## config.mk

```make
export PLATFORM = ihp-sg13g2
export DESIGN_NAME = mod_147_rx_align
export DESIGN_NICKNAME = d
export VERILOG_FILES = /design/src/rtl/mod_147_rx_align.sv
export SDC_FILE = /design/constraint.sdc
export NUM_CORES = 1
export LEC_CHECK = 0
export BUFFER_PORTS_ARGS = -buffer_cell sg13g2_buf_2
export CORE_MARGIN = 20
export CORE_UTILIZATION = 50
export CTS_CLUSTER_DIAMETER = 30
export CTS_CLUSTER_SIZE = 6
export DETAILED_ROUTE_END_ITERATION = 12
export PLACE_DENSITY = 0.86
export SLEW_MARGIN = 0
export SYNTH_ARGS = -nofsm -noshare
export SYNTH_HDL_FRONTEND = slang
export SYNTH_SLANG_ARGS = --single-unit
```

## constraint.sdc

```tcl
create_clock -name clk -period 1 [get_ports clk]
set_input_delay 0 -clock clk [delete_from_list [all_inputs] [get_ports clk]]
set_output_delay 0 -clock clk [all_outputs]
set_load 0.02 [all_outputs]
```

## src/rtl/mod_147_rx_align.sv

```systemverilog
// Receive symbol aligner: finds 5B boundaries by locking onto SYNC (J) codes
// and emits RXn plus a three-deep symbol history. Optional macro: RX_SYM_ERR_CNT_EN.
module mod_147_rx_align #(
  parameter logic [4:0]  SYNC_CODE       = 5'b11000,
  parameter int unsigned LOCK_SYNC_COUNT = 2
) (
  input  logic       clk,
  input  logic       pcs_reset,
  input  logic       rx_sd,
  input  logic       rx_bit,
  input  logic       rx_bit_valid,
  output logic       RSCD,
  output logic [4:0] RXn,
  output logic [4:0] RXn_1,
  output logic [4:0] RXn_2,
  output logic [4:0] RXn_3,
  output logic       rx_locked,
`ifdef RX_SYM_ERR_CNT_EN
  output logic [7:0] sym_err_cnt,
`endif
  output logic [1:0] align_state
);

  localparam logic [4:0] SILENCE = 5'b11111;
  localparam logic [2:0] LockCnt = 3'(LOCK_SYNC_COUNT);

  typedef enum logic [1:0] {
    StNoSignal = 2'd0,
    StHunt     = 2'd1,
    StConfirm  = 2'd2,
    StLocked   = 2'd3
  } state_t;

  state_t     r_state;
  logic [3:0] r_win_hist;
  logic [2:0] r_phase;
  logic [2:0] r_sync_cnt;
  logic       r_rscd;
  logic       r_locked;
  logic [4:0] r_rxn;
  logic [4:0] r_rxn1;
  logic [4:0] r_rxn2;
  logic [4:0] r_rxn3;

  logic [4:0] w_win_next;
  logic [4:0] w_emit;
  logic [2:0] w_cnt_inc;
  logic       w_boundary;
  logic       w_win_sync;
  logic       w_enter_lock;

  always_comb begin
    w_win_next   = {r_win_hist, rx_bit};
    w_boundary   = rx_bit_valid && (r_phase == 3'd4);
    w_win_sync   = (w_win_next == SYNC_CODE);
    w_cnt_inc    = r_sync_cnt + 3'd1;
    // A falling rx_sd on a boundary still emits, but only SILENCE
    w_emit       = (r_state == StLocked && rx_sd) ? w_win_next : SILENCE;
    w_enter_lock = 1'b0;
    if (rx_sd) begin
      if (r_state == StHunt && rx_bit_valid && w_win_sync && LockCnt == 3'd1) begin
        w_enter_lock = 1'b1;
      end
      if (r_state == StConfirm && w_boundary && w_win_sync && w_cnt_inc == LockCnt) begin
        w_enter_lock = 1'b1;
      end
    end
  end

  always_ff @(posedge clk or posedge pcs_reset) begin
    if (pcs_reset) begin
      r_state    <= StNoSignal;
      r_win_hist <= '0;
      r_phase    <= '0;
      r_sync_cnt <= '0;
      r_rscd     <= 1'b0;
      r_locked   <= 1'b0;
      r_rxn      <= SILENCE;
      r_rxn1     <= SILENCE;
      r_rxn2     <= SILENCE;
      r_rxn3     <= SILENCE;
    end else begin
      r_rscd <= w_boundary;
      if (rx_bit_valid) begin
        r_phase <= (r_phase == 3'd4) ? 3'd0 : r_phase + 3'd1;
      end
      if (w_boundary) begin
        r_rxn3 <= r_rxn2;
        r_rxn2 <= r_rxn1;
        r_rxn1 <= r_rxn;
        r_rxn  <= w_emit;
      end
      if (!rx_sd) begin
        if (r_state != StNoSignal) begin
          r_state    <= StNoSignal;
          r_sync_cnt <= '0;
          r_locked   <= 1'b0;
          r_win_hist <= '0;
        end
      end else begin
        unique case (r_state)
          StNoSignal: begin
            r_state    <= StHunt;
            r_win_hist <= '0;
          end
          StHunt: begin
            if (rx_bit_valid) begin
              r_win_hist <= w_win_next[3:0];
              // Overrides the phase increment above: next bit starts a symbol
              if (w_win_sync) begin
                r_phase    <= 3'd0;
                r_sync_cnt <= 3'd1;
                r_state    <= w_enter_lock ? StLocked : StConfirm;
                r_locked   <= w_enter_lock;
              end
            end
          end
          StConfirm: begin
            if (rx_bit_valid) begin
              r_win_hist <= w_win_next[3:0];
            end
            if (w_boundary) begin
              if (!w_win_sync) begin
                r_state    <= StHunt;
                r_sync_cnt <= '0;
              end else begin
                r_sync_cnt <= w_cnt_inc;
                if (w_enter_lock) begin
                  r_state  <= StLocked;
                  r_locked <= 1'b1;
                end
              end
            end
          end
          StLocked: begin
            if (rx_bit_valid) begin
              r_win_hist <= w_win_next[3:0];
            end
          end
          default: ;
        endcase
      end
    end
  end

`ifdef RX_SYM_ERR_CNT_EN
  logic [7:0] r_err_cnt;

  function automatic logic code_valid(input logic [4:0] c);
    case (c)
      5'b11110, 5'b01001, 5'b10100, 5'b10101, 5'b01010, 5'b01011, 5'b01110, 5'b01111,
      5'b10010, 5'b10011, 5'b10110, 5'b10111, 5'b11010, 5'b11011, 5'b11100, 5'b11101,
      5'b11000, 5'b10001, 5'b01101, 5'b00111, 5'b00100, 5'b11111: code_valid = 1'b1;
      default: code_valid = 1'b0;
    endcase
  endfunction

  always_ff @(posedge clk or posedge pcs_reset) begin
    if (pcs_reset) begin
      r_err_cnt <= '0;
    end else if (w_enter_lock) begin
      r_err_cnt <= '0;
    end else if (w_boundary && r_state == StLocked && rx_sd && !code_valid(w_win_next) &&
                 r_err_cnt != 8'hFF) begin
      r_err_cnt <= r_err_cnt + 8'd1;
    end
  end

  assign sym_err_cnt = r_err_cnt;
`endif

  assign RSCD        = r_rscd;
  assign RXn         = r_rxn;
  assign RXn_1       = r_rxn1;
  assign RXn_2       = r_rxn2;
  assign RXn_3       = r_rxn3;
  assign rx_locked   = r_locked;
  assign align_state = r_state;

endmodule

```

==> out/metrics.cfg, run 1 <==
[setup_path]
path_max_fanout=6
crit_path_max_incr_delay_ns=0.20
crit_path_start=r_win_hist[3]$_DFFE_PP0P_
worstPathRequired_ns=1.10
start_kind=register
setup.worst_path.end_class=register
cp_slowest_cell=dfrbpq_2
arrival_ns=1.06
r2r_start=r_win_hist[3]$_DFFE_PP0P_
rr_worst_depth=5
cp_cell_sequence=nand3b_1, buf_2, nor3_2, nand3_1, a22oi_1
path_class=reg2reg
cp-endpoint=r_sync_cnt[1]$_DFFE_PP0P_
r2r_slack_ns=0.03
reg2reg_to=r_sync_cnt[1]$_DFFE_PP0P_

[timing]
period_needed_ns=0.966
fin_crit_sh=0.966
slew_headroom=0.899
clock.fmax_mhz=1040
hold_viol_final=0
fin_hold_ws_ns=0.0585
setup_viol=0
tightest_slew_ns=0.252
drv_fanout=0
skew_ns=0.00519
timing.final.ws_setup_ns=0.0343
drv_slew=0

[grt]
grt_max_degree=9
grt_pass1_vias=1440
antenna_found_initial=0
overflow=0
grt_pass1_wl_um=8570
gr-usage-all-layers=0.0560

[run]
drv_cap=0

[drt]
viasPerCell=5.83
drt_first_pass_iters=4
drc=0
wl_metal4_um=193
route.metal3.wl_um=2400
drt_iter0_markers=108
routed-via-count=1469
ant_nets=0
wl_metal2_um=2800
drt-total-wl_um=5390
wl_per_cell_um=21.4

[pwr]
power_density_nw_per_um2=1100
p_total_mw=4.02
ir_drop_mv=5.64
leakagePower_nw=133

[synth]
yosysSeqAreaShare=0.566
synth_area_sq_um=2940
synth_fp_nets=190
synth.ff_latch_count=34
avgSynthCellArea_sq_um=15.9
synth_cell_type_count=24
yosysWarnings=1
syn_inst=185

[cells_and_area]
fill_cells=277
area_growth_pct=24.5
fin_area_sq_um=3660
register_area_sq_um=1670
final_core_util=0.668
fin_nets=253
drive_gt1_frac=0.226
multi_input_area_sq_um=1070
antenna_cells=0

[placed_design]
dp_hpwl_um=3930
post-place-ws_ns=-0.00699
io_buffers=28
dpl-instance-area_sq_um=3380
gp_congestion=0.496

[clock_network]
h-tree-depth=3
clk_latency_ns=0.23
cts_tree=built
clk_pin_slew_ns=0.04
cts_root_buffer=buf_4
cts_buffer_depth=2
cts_sinks=34
numCtsBuffers=9

[min_path]
min_path_cells=4
min_path_type=in2reg

[run_status]
status=complete, no violations

[floorplan]
io_pins=29
die_area_sq_um=13600
start_util=0.537
fp.dieW_um=117
die_h_um=117
num_rows=19
core_sq_um=5480
tap_cells=0

routing by layer:
metal / up-vias / share of wire / GRT usage
Metal1: 776 / - / -
Metal2: 651 / 0.52 / 0.136
Metal3: 42 / 0.45 / 0.0931
Metal4: 0 / 0.036 / 0
Metal5: - / 0 / 0
metrics by stage:
| stage | TNS (ns) | instances |
|---|---|---|
| 2_1_floorplan | 0 | 185 |
| 6_report | 0 | 252 |
| 5_1_grt | -0.0802 | 252 |
| 3_5_place_dp | -0.00699 | 229 |
| 3_3_place_gp | 0 | 229 |
| 4_1_cts | 0 | 247 |
power by group:
| part | internal (mW) | switching (mW) |
|---|---|---|
| Sequential | 2.31 | 0.106 |
| Clock | 0.347 | 0.338 |
| Combinational | 0.389 | 0.531 |
| Total | 3.04 | 0.975 |
worst min-delay path by stage:
stage                 startpoint              endpoint
global route        rx_bit_valid  r_phase[1]$_DFF_PP0_
detailed placement        rx_bit    RXn[0]$_DFFE_PP1P_
global placement          rx_bit    RXn[0]$_DFFE_PP1P_
CTS                    pcs_reset  RXn_3[0]$_DFFE_PP1P_
floorplan                 rx_bit    RXn[0]$_DFFE_PP1P_
finish              rx_bit_valid  r_phase[1]$_DFF_PP0_
flip-flops by register name, indices dropped and copies added, names as in the netlist:
name	cells
RXn_1	5
r_sync_cnt	3
rx_locked	1
RSCD	1
r_phase	3
align_state	2
RXn	5
RXn_2	5
r_win_hist	4
RXn_3	5
logic make-up after synthesis:
| kind of cell | share of synthesized area |
|---|---|
| muxes | 0.00617 |
| and+or+nand+nor | 0.205 |
| DFF | 0.566 |
| buffers and inverters | 0.0802 |
| AOI/OAI and AO/OA | 0.142 |
synth_stat cells:
master	count	area [sq um]
dfrbpq_1	34	1670
inv_1	32	174
o21ai_1	30	272
nand2_1	26	189
a22oi_1	7	75.9
buf_1	7	50.8
nand2b_1	6	54.4
nand3_1	5	45.4
nand4_1	5	54.4
nor2_1	5	36.3
nor3_1	4	36.3
nor4_1	4	43.5
a21o_1	3	38.1
or4_1	3	43.5
a21oi_1	2	18.1
nand3b_1	2	25.4
nor2b_1	2	18.1
nor2b_2	2	25.4
a221oi_1	1	14.5
and3_1	1	12.7
inv_4	1	10.9
mux2_1	1	18.1
nand2_2	1	10.9
or2_1	1	9.07
worst max-delay path, delay by kind of cell, from the launching register on:
family	cells	cell delay (ns)
AO/OA/AOI/OAI	1	0.10
buffers and inverters	1	0.13
flip-flops	1	0.20
AND/OR/NAND/NOR	3	0.43
area by class of cell:
type                       count  share of cell area
sequential                    34               0.456
multi-input combinational    111               0.292
inverter                      33              0.0505
clock inverter                 6             0.00892
clock buffer                   9              0.0357
timing repair buffer          59               0.157
timing repair:
action                                  CTS  global route
gates resized for setup                   1             8
pin swaps                                 2             5
endpoints found under the setup margin    3            14
gates cloned                              0             0
setup buffers                             1             4
hold endpoints to repair                  3             1
hold buffers                              2             1
layout by cell type (no fill, tap or decap):
cell type / netlist / layout
or2_1: 1 / 1
nand3_1: 5 / 5
nand3b_1: 2 / 2
nor3_2: 0 / 1
nand2_2: 1 / 1
buf_8: 0 / 3
buf_2: 0 / 34
a221oi_1: 1 / 1
buf_4: 0 / 10
nor2_1: 5 / 5
a21o_1: 3 / 3
dlygate4sd3_1: 0 / 3
a22oi_1: 7 / 7
nor4_2: 0 / 2
nor3_1: 4 / 3
and3_1: 1 / 1
nor2b_2: 2 / 2
nor4_1: 4 / 2
or4_1: 3 / 3
dfrbpq_2: 0 / 3
nand2_1: 26 / 26
nand4_1: 5 / 5
nor2b_1: 2 / 2
o21ai_1: 30 / 30
nand2b_1: 6 / 6
dfrbpq_1: 34 / 31
mux2_1: 1 / 1
a21oi_1: 2 / 2
buf_1: 7 / 18
inv_4: 1 / 1
inv_1: 32 / 38
Note: power is estimated with default switching activity, not from simulation.
==> run 2: changes to the inputs <==
--- a/config.mk
+++ b/config.mk
@@ -12,6 +12,8 @@
 export CTS_CLUSTER_SIZE = 6
 export DETAILED_ROUTE_END_ITERATION = 12
 export PLACE_DENSITY = 0.86
+export SETUP_SLACK_MARGIN = 0.2
+export SKIP_LAST_GASP = 1
 export SLEW_MARGIN = 0
 export SYNTH_ARGS = -nofsm -noshare
 export SYNTH_HDL_FRONTEND = slang
==> run 2 against run 1 <==
  * Count of clock-buffer cells in the layout unchanged
  * Cell count is 6.0% higher
  * Setup slack improved by 0.0030 ns
  * Critical endpoint is now rx_locked$_DFFE_PP0P_
  * Sequential share of layout area fell by 4.6 points
  * Largest cell class unchanged
  * Sequential cell count stayed put
  * Fmax up 0.32%
  * Non-clock buffer count grew 15
  * Clock power about the same
==> out/metrics.cfg, run 2 (same netlist as run 1, synthesis figures left out) <==
[floorplan]
die_area_sq_um=13600  ; unchanged
tap_cells=0  ; unchanged
die_h_um=117  ; unchanged
num_rows=19  ; unchanged
io_pins=29  ; unchanged
start_util=0.537  ; unchanged
fp.dieW_um=117  ; unchanged
core_sq_um=5480  ; unchanged

[cells_and_area]
antenna_cells=0  ; unchanged
area_growth_pct=39.5  ; was 24.5%
fin_area_sq_um=4100  ; was 3660 sq um
mostFrequentLayoutCells=38 x inv_1, 33 x buf_2, 30 x o21ai_1  ; was 38 x inv_1, 34 x buf_2, 31 x dfrbpq_1
final_core_util=0.749  ; was 0.668
drive_gt1_frac=0.341  ; was 0.226
fin_nets=268  ; was 253
fin_cells=267  ; was 252
final_common_cell=inv_1  ; unchanged

[min_path]
min_path_type=in2reg  ; unchanged

[clock_network]
numCtsBuffers=9  ; unchanged
cts_root_buffer=buf_4  ; unchanged
cts_buffer_depth=2  ; unchanged
cts_sinks=34  ; unchanged
h-tree-depth=3  ; unchanged
cts_tree=built  ; unchanged
clk_latency_ns=0.22  ; was 0.23 ns
clk_pin_slew_ns=0.04  ; about the same

[pwr]
power_density_nw_per_um2=1050  ; was 1100 nW/um^2
pwr-share-seq=0.570  ; was 0.601
ir_drop_mv=5.65  ; was 5.64 mV
p_total_mw=4.33  ; was 4.02 mW
power.share.clock=0.158  ; was 0.170
switching_share=0.256  ; was 0.243
leakagePower_nw=120  ; was 133 nW
power.internal_mw=3.22  ; was 3.04 mW
combPwrFrac=0.271  ; was 0.229
p_switching_mw=1.11  ; was 0.975 mW

[grt]
grt_pass1_wl_um=9880  ; was 8570 um
grt_util_metal2=0.185  ; was 0.136
grt.busiest_layer=Metal2  ; unchanged
antenna_found_initial=0  ; unchanged
use_metal3=0.0893  ; was 0.0931
grt_max_degree=9  ; unchanged
grt_use_metal4=0.000346  ; was 0
overflow=0  ; unchanged
grt_pass1_vias=1511  ; was 1,440
gr-usage-all-layers=0.0654  ; was 0.0560

[setup_path]
setup.worst_path.end_class=register  ; unchanged
reg2reg_to=rx_locked$_DFFE_PP0P_  ; was r_sync_cnt[1]$_DFFE_PP0P_
r2r_start=r_phase[0]$_DFF_PP0_  ; was r_win_hist[3]$_DFFE_PP0P_
path_max_fanout=5  ; was 6
worstPathRequired_ns=1.11  ; was 1.10 ns
rr_worst_depth=5  ; unchanged
arrival_ns=1.07  ; was 1.06 ns
cp-endpoint=rx_locked$_DFFE_PP0P_  ; was r_sync_cnt[1]$_DFFE_PP0P_
crit_path_start=r_phase[0]$_DFF_PP0_  ; was r_win_hist[3]$_DFFE_PP0P_
path_class=reg2reg  ; unchanged
start_kind=register  ; unchanged
r2r_slack_ns=0.04  ; was 0.03 ns

[timing]
slew_headroom=0.910  ; was 0.899
tns_ns=0  ; unchanged
tightest_slew_ns=0.226  ; was 0.252 ns
clock.fmax_mhz=1040  ; about the same
fin_crit_sh=0.963  ; was 0.966
drv_fanout=0  ; unchanged
rsz0062_at_grt=yes
hold_viol_final=0  ; unchanged
timing.final.ws_setup_ns=0.0373  ; was 0.0343 ns
skew_ns=0.00683  ; was 0.00519 ns
period_needed_ns=0.963  ; was 0.966 ns
fin_hold_ws_ns=0.0800  ; was 0.0585 ns
setup_viol=0  ; unchanged
drv_slew=0  ; unchanged

[drt]
ant_nets=0  ; unchanged
viasPerCell=6.09  ; was 5.83
drc=0  ; unchanged
drt-total-wl_um=6470  ; was 5390 um
drt_first_pass_iters=4  ; unchanged
routed-via-count=1625  ; was 1,469
drt_iter0_markers=157  ; was 108
wl_per_cell_um=24.2  ; was 21.4 um

[placed_design]
post-place-ws_ns=0.0519  ; was -0.00699 ns
io_buffers=28  ; unchanged
dp_hpwl_um=4250  ; was 3930 um
gp_congestion=0.497  ; was 0.496
dp.cells=225  ; was 229
dpl-instance-area_sq_um=3360  ; was 3380 sq um

[run]
drv_cap=0  ; unchanged

[run_status]
status=complete, no violations  ; unchanged

run 2: critical path: stages, from the launching register on:
cell	delay, ns
dfrbpq_2	0.21
buf_1	0.09
nand2b_1	0.13
nor4_1	0.17
a21o_1	0.14
and3_1	0.11
run 2: worst min-delay path by stage:
stage	start	end	slack, ns	depth (start not counted)
5_1_grt	rx_sd	align_state[1]$_DFFE_PP0P_	0.08	3
3_3_place_gp	rx_bit	RXn[0]$_DFFE_PP1P_	0.16	2
6_report	rx_bit_valid	r_phase[1]$_DFF_PP0_	0.08	3
2_1_floorplan	rx_bit	RXn[0]$_DFFE_PP1P_	0.07	1
4_1_cts	rx_sd	align_state[1]$_DFFE_PP0P_	0.05	3
3_5_place_dp	rx_bit	RXn[0]$_DFFE_PP1P_	0.16	2
run 2: layout make-up:
type                            instances  area (sq um)
Clock buffer                            9           131
Sequential cell                        34          1680
Clock inverter                          6          32.7
Timing Repair Buffer                   74           924
Inverter                               33           185
Fill cell                             227          1380
Multi-Input combinational cell        111          1150
run 2: power groups by stage:
stage	Combinational [mW]	Sequential, mW	Clock [mW]
floorplan	0.542	2.44	0
global route	1.27	2.49	0.756
global placement	0.848	2.45	0
finish	1.17	2.47	0.685
detailed placement	0.881	2.47	0
CTS	1.11	2.46	0.692
run 2: layer usage:
layer	routed length [um]	part of all wire
Metal4	277	0.043
Metal5	0	0
Metal3	2510	0.39
Metal2	3680	0.57
run 2: what timing repair did:
item	in CTS	in global routing
resized for setup	45	6
endpoints found under the hold margin	3	0
endpoints found under the setup margin	34	34
setup buffers	16	9
hold buffers	2	0
pin swaps	16	13
==> run 3: changes to the inputs <==
--- a/config.mk
+++ b/config.mk
@@ -5,6 +5,7 @@
 export SDC_FILE = /design/constraint.sdc
 export NUM_CORES = 1
 export LEC_CHECK = 0
+export ABC_AREA = 1
 export BUFFER_PORTS_ARGS = -buffer_cell sg13g2_buf_2
 export CORE_MARGIN = 20
 export CORE_UTILIZATION = 50
==> run 3 against run 2 <==
  * The flow now finishes with violations (setup timing)
  * Clock power decreased by 2%
  * Cell count decreased by 3.7%
  * Area after synthesis decreased by 1.6%
  * Via count decreased by 12%
  * First-iteration DRC count decreased by 64%
  * Setup slack got worse by 0.042 ns
  * Sequential power increased by 8%
  * Sequential cell count unchanged
  * Critical endpoint is now r_sync_cnt[0]$_DFFE_PP0P_
  * Largest cell class unchanged
==> out/metrics.cfg, run 3 <==
[synth]
synth_top_area_share=0.575  ; was 0.566
yosysSeqAreaShare=0.575  ; was 0.566
syn_inst=187  ; was 185
synth_most_common_cell=nand2_1  ; was dfrbpq_1
synth_cell_type_count=22  ; was 24
synth.ff_latch_count=34  ; unchanged
synthTopCellsByCount=35 x nand2_1, 34 x dfrbpq_1, 34 x inv_1  ; was 34 x dfrbpq_1, 32 x inv_1, 30 x o21ai_1
avgSynthCellArea_sq_um=15.5  ; was 15.9 sq um
synth_ff_type=dfrbpq_1  ; unchanged
yosys.area.top_type=dfrbpq_1  ; unchanged
ys_top_cells_by_area=dfrbpq_1 58%, o21ai_1 9.1%, nand2_1 8.8%  ; was dfrbpq_1 57%, o21ai_1 9.2%, nand2_1 6.4%
synth_area_sq_um=2900  ; was 2940 sq um
synth_fp_nets=192  ; was 190
yosysWarnings=1  ; unchanged

[placed_design]
dp_hpwl_um=3880  ; was 4250 um
gp_congestion=0.545  ; was 0.497
dp.cells=229  ; was 225
post-place-ws_ns=-0.0145  ; was 0.0519 ns
io_buffers=28  ; unchanged

[timing]
drv_fanout=0  ; unchanged
tightest_slew_ns=0.230  ; was 0.226 ns
setup_viol=2  ; was 0
timing.final.ws_setup_ns=-0.00471  ; was 0.0373 ns
fin_crit_sh=1.00  ; was 0.963
drv_slew=0  ; unchanged
clock.fmax_mhz=995  ; was 1040 MHz
period_needed_ns=1.00  ; was 0.963 ns
skew_ns=0.00549  ; was 0.00683 ns
slew_headroom=0.908  ; was 0.910
hold_viol_final=0  ; unchanged
rsz0062_at_grt=yes  ; unchanged

[setup_path]
cp_cell_sequence=nor2_2, nand3_1, buf_2, nand2_2, nand2_2, nor2_2, nand2_2, o21ai_1  ; was buf_1, nand2b_1, nor4_1, a21o_1, and3_1
path_max_fanout=6  ; was 5
cp_slowest_cell=dfrbpq_2  ; unchanged
cpMostUsedCell=nand2_2
arrival_ns=1.09  ; was 1.07 ns
cp_top_family=simple AND/OR/NAND/NOR gates  ; unchanged
r2r_start=r_phase[0]$_DFF_PP0_  ; unchanged
setup.worst_path.end_class=register  ; unchanged
crit_path_start=r_phase[0]$_DFF_PP0_  ; unchanged
start_kind=register  ; unchanged
path_class=reg2reg  ; unchanged
worstPathRequired_ns=1.09  ; was 1.11 ns
path_buf_inv=1  ; unchanged
crit_path_max_incr_delay_ns=0.19  ; was 0.21 ns

[pwr]
ir_drop_mv=8.01  ; was 5.65 mV
combPwrFrac=0.324  ; was 0.271
p_switching_mw=1.42  ; was 1.11 mW
leakagePower_nw=125  ; was 120 nW
power_density_nw_per_um2=1260  ; was 1050 nW/um^2
power.internal_mw=3.52  ; was 3.22 mW
power.share.clock=0.137  ; was 0.158
p_total_mw=4.94  ; was 4.33 mW
switching_share=0.287  ; was 0.256
pwr-share-seq=0.540  ; was 0.570

[drt]
drt_first_pass_iters=4  ; unchanged
wl_per_cell_um=21.2  ; was 24.2 um
wl_metal2_um=2990  ; was 3680 um
route.metal3.wl_um=2320  ; was 2510 um
drt_iter0_markers=57  ; was 157
drt-total-wl_um=5460  ; was 6470 um
drc=0  ; unchanged
ant_nets=0  ; unchanged
routed-via-count=1424  ; was 1,625
viasPerCell=5.54  ; was 6.09
wl_metal4_um=149  ; was 277 um

[cells_and_area]
antenna_cells=0  ; unchanged
fin_cells=257  ; was 267
drive_gt1_frac=0.307  ; was 0.341
final_common_cell=inv_1  ; unchanged
mostFrequentLayoutCells=38 x inv_1, 30 x buf_2, 29 x dfrbpq_1, 29 x nand2_1, 29 x o21ai_1  ; was 38 x inv_1, 33 x buf_2, 30 x o21ai_1
fin_nets=258  ; was 268
area_growth_pct=35.2  ; was 39.5%

[grt]
grt_pass1_vias=1422  ; was 1,511
grt_pass1_wl_um=8570  ; was 9880 um
antenna_found_initial=0  ; unchanged
gr-usage-all-layers=0.0575  ; was 0.0654
grt_max_degree=9  ; unchanged
overflow=0  ; unchanged

[min_path]
min_path_type=in2reg  ; unchanged
hp-start=rx_bit  ; was rx_bit_valid

[run_status]
violations=setup timing
status=complete, but fails checks  ; was complete, no violations

[clock_network]
cts_tree=built  ; unchanged
cts_sinks=34  ; unchanged
cts_buffer_depth=2  ; unchanged
h-tree-depth=3  ; unchanged
cts_root_buffer=buf_4  ; unchanged
numCtsBuffers=9  ; unchanged
clk_latency_ns=0.22  ; about the same
clk_pin_slew_ns=0.04  ; about the same

[floorplan]
io_pins=29  ; unchanged
num_rows=19  ; unchanged
tap_cells=0  ; unchanged
die_area_sq_um=13500  ; was 13,600 sq um
die_h_um=116  ; was 117 um
start_util=0.532  ; was 0.537
core_sq_um=5450  ; was 5480 sq um
fp.dieW_um=116  ; was 117 um

[run]
drv_cap=0  ; unchanged

==> run 3: cell types whose count changed after synthesis, moves of 2 or more <==
cell     previous run  this run
nand3_1             5         7
nand2_2             1         3
a21oi_1             2         5
nor4_1              4         0
nor2b_2             2         0
or4_1               3         0
buf_1               7         3
nor2_2              0         3
inv_1              32        34
nand2_1            26        35
inv_2               0         3
buf_2               0         2
a22oi_1             7         0
==> run 3: kinds of logic after synthesis <==
group,after synthesis,synth area share
flops,34,0.575
xor+xnor,1,0.00501
buf+inv,42,0.0852
simple gates,73,0.214
compound gates,37,0.120
==> run 3: final cells by class <==
type | instances | area (sq um)
repair buffers | 60 | 811
inverters | 37 | 221
clock buffers | 9 | 131
flip-flops and latches | 34 | 1670
fillers | 250 | 1530
multi-input cells | 111 | 1040
clock inverters | 6 | 32.7
==> run 3: what timing repair did <==
item	4_1_cts	5_1_grt
resized for setup	25	12
hold endpoints to repair	1	2
hold buffers	1	2
cloned	0	0
setup endpoints to repair	33	34
pin swaps	5	9
setup buffers	7	3
==> run 3: power groups by stage <==
stage	Combinational, mW	Clock [mW]	Sequential (mW)
detailed placement	1.39	0	2.68
global placement	1.35	0	2.67
global route	1.76	0.761	2.69
floorplan	0.856	0	2.69
CTS	1.52	0.698	2.66
finish	1.60	0.674	2.66
==> run 3: per-layer routing <==
metal | share of wire | vias to the layer above | GRT usage
Metal1 | - | 754 | -
Metal2 | 0.55 | 644 | 0.149
Metal3 | 0.42 | 26 | 0.0891
Metal4 | 0.027 | 0 | 0
Metal5 | 0 | - | 0
==> run 3: path summary, 6_finish.rpt <==
kind / end / slack, ns / depth (start not counted)
max: r_sync_cnt[0]$_DFFE_PP0P_ / -0.005 / 8
min: r_win_hist[0]$_DFFE_PP0P_ / 0.01 / 3
max reg2reg: r_sync_cnt[0]$_DFFE_PP0P_ / -0.005 / 8
min reg2reg: RXn_3[3]$_DFFE_PP1P_ / 0.29 / 2
max in group asynchronous: align_state[1]$_DFFE_PP0P_ / 0.61 / 3
min in group asynchronous: RXn_1[1]$_DFFE_PP1P_ / 0.09 / 2
==> run 3: tightest hold or removal path: stages <==
cell,delay [ns]
buf_2,0.06
inv_1,0.06
o21ai_1,0.08
==> run 3: metrics by stage <==
stage	utilization	hold WS [ns]	TNS [ns]	cell area (sq um)
floorplan	-	0.0811	0	2940
global placement	0.605	0.209	0	3290
detailed placement	0.605	0.204	-0.0158	3290
CTS	0.685	0.000187	0	3730
global route	0.719	0.0161	-1.48	3910
finish	0.719	0.0133	-0.00671	3910
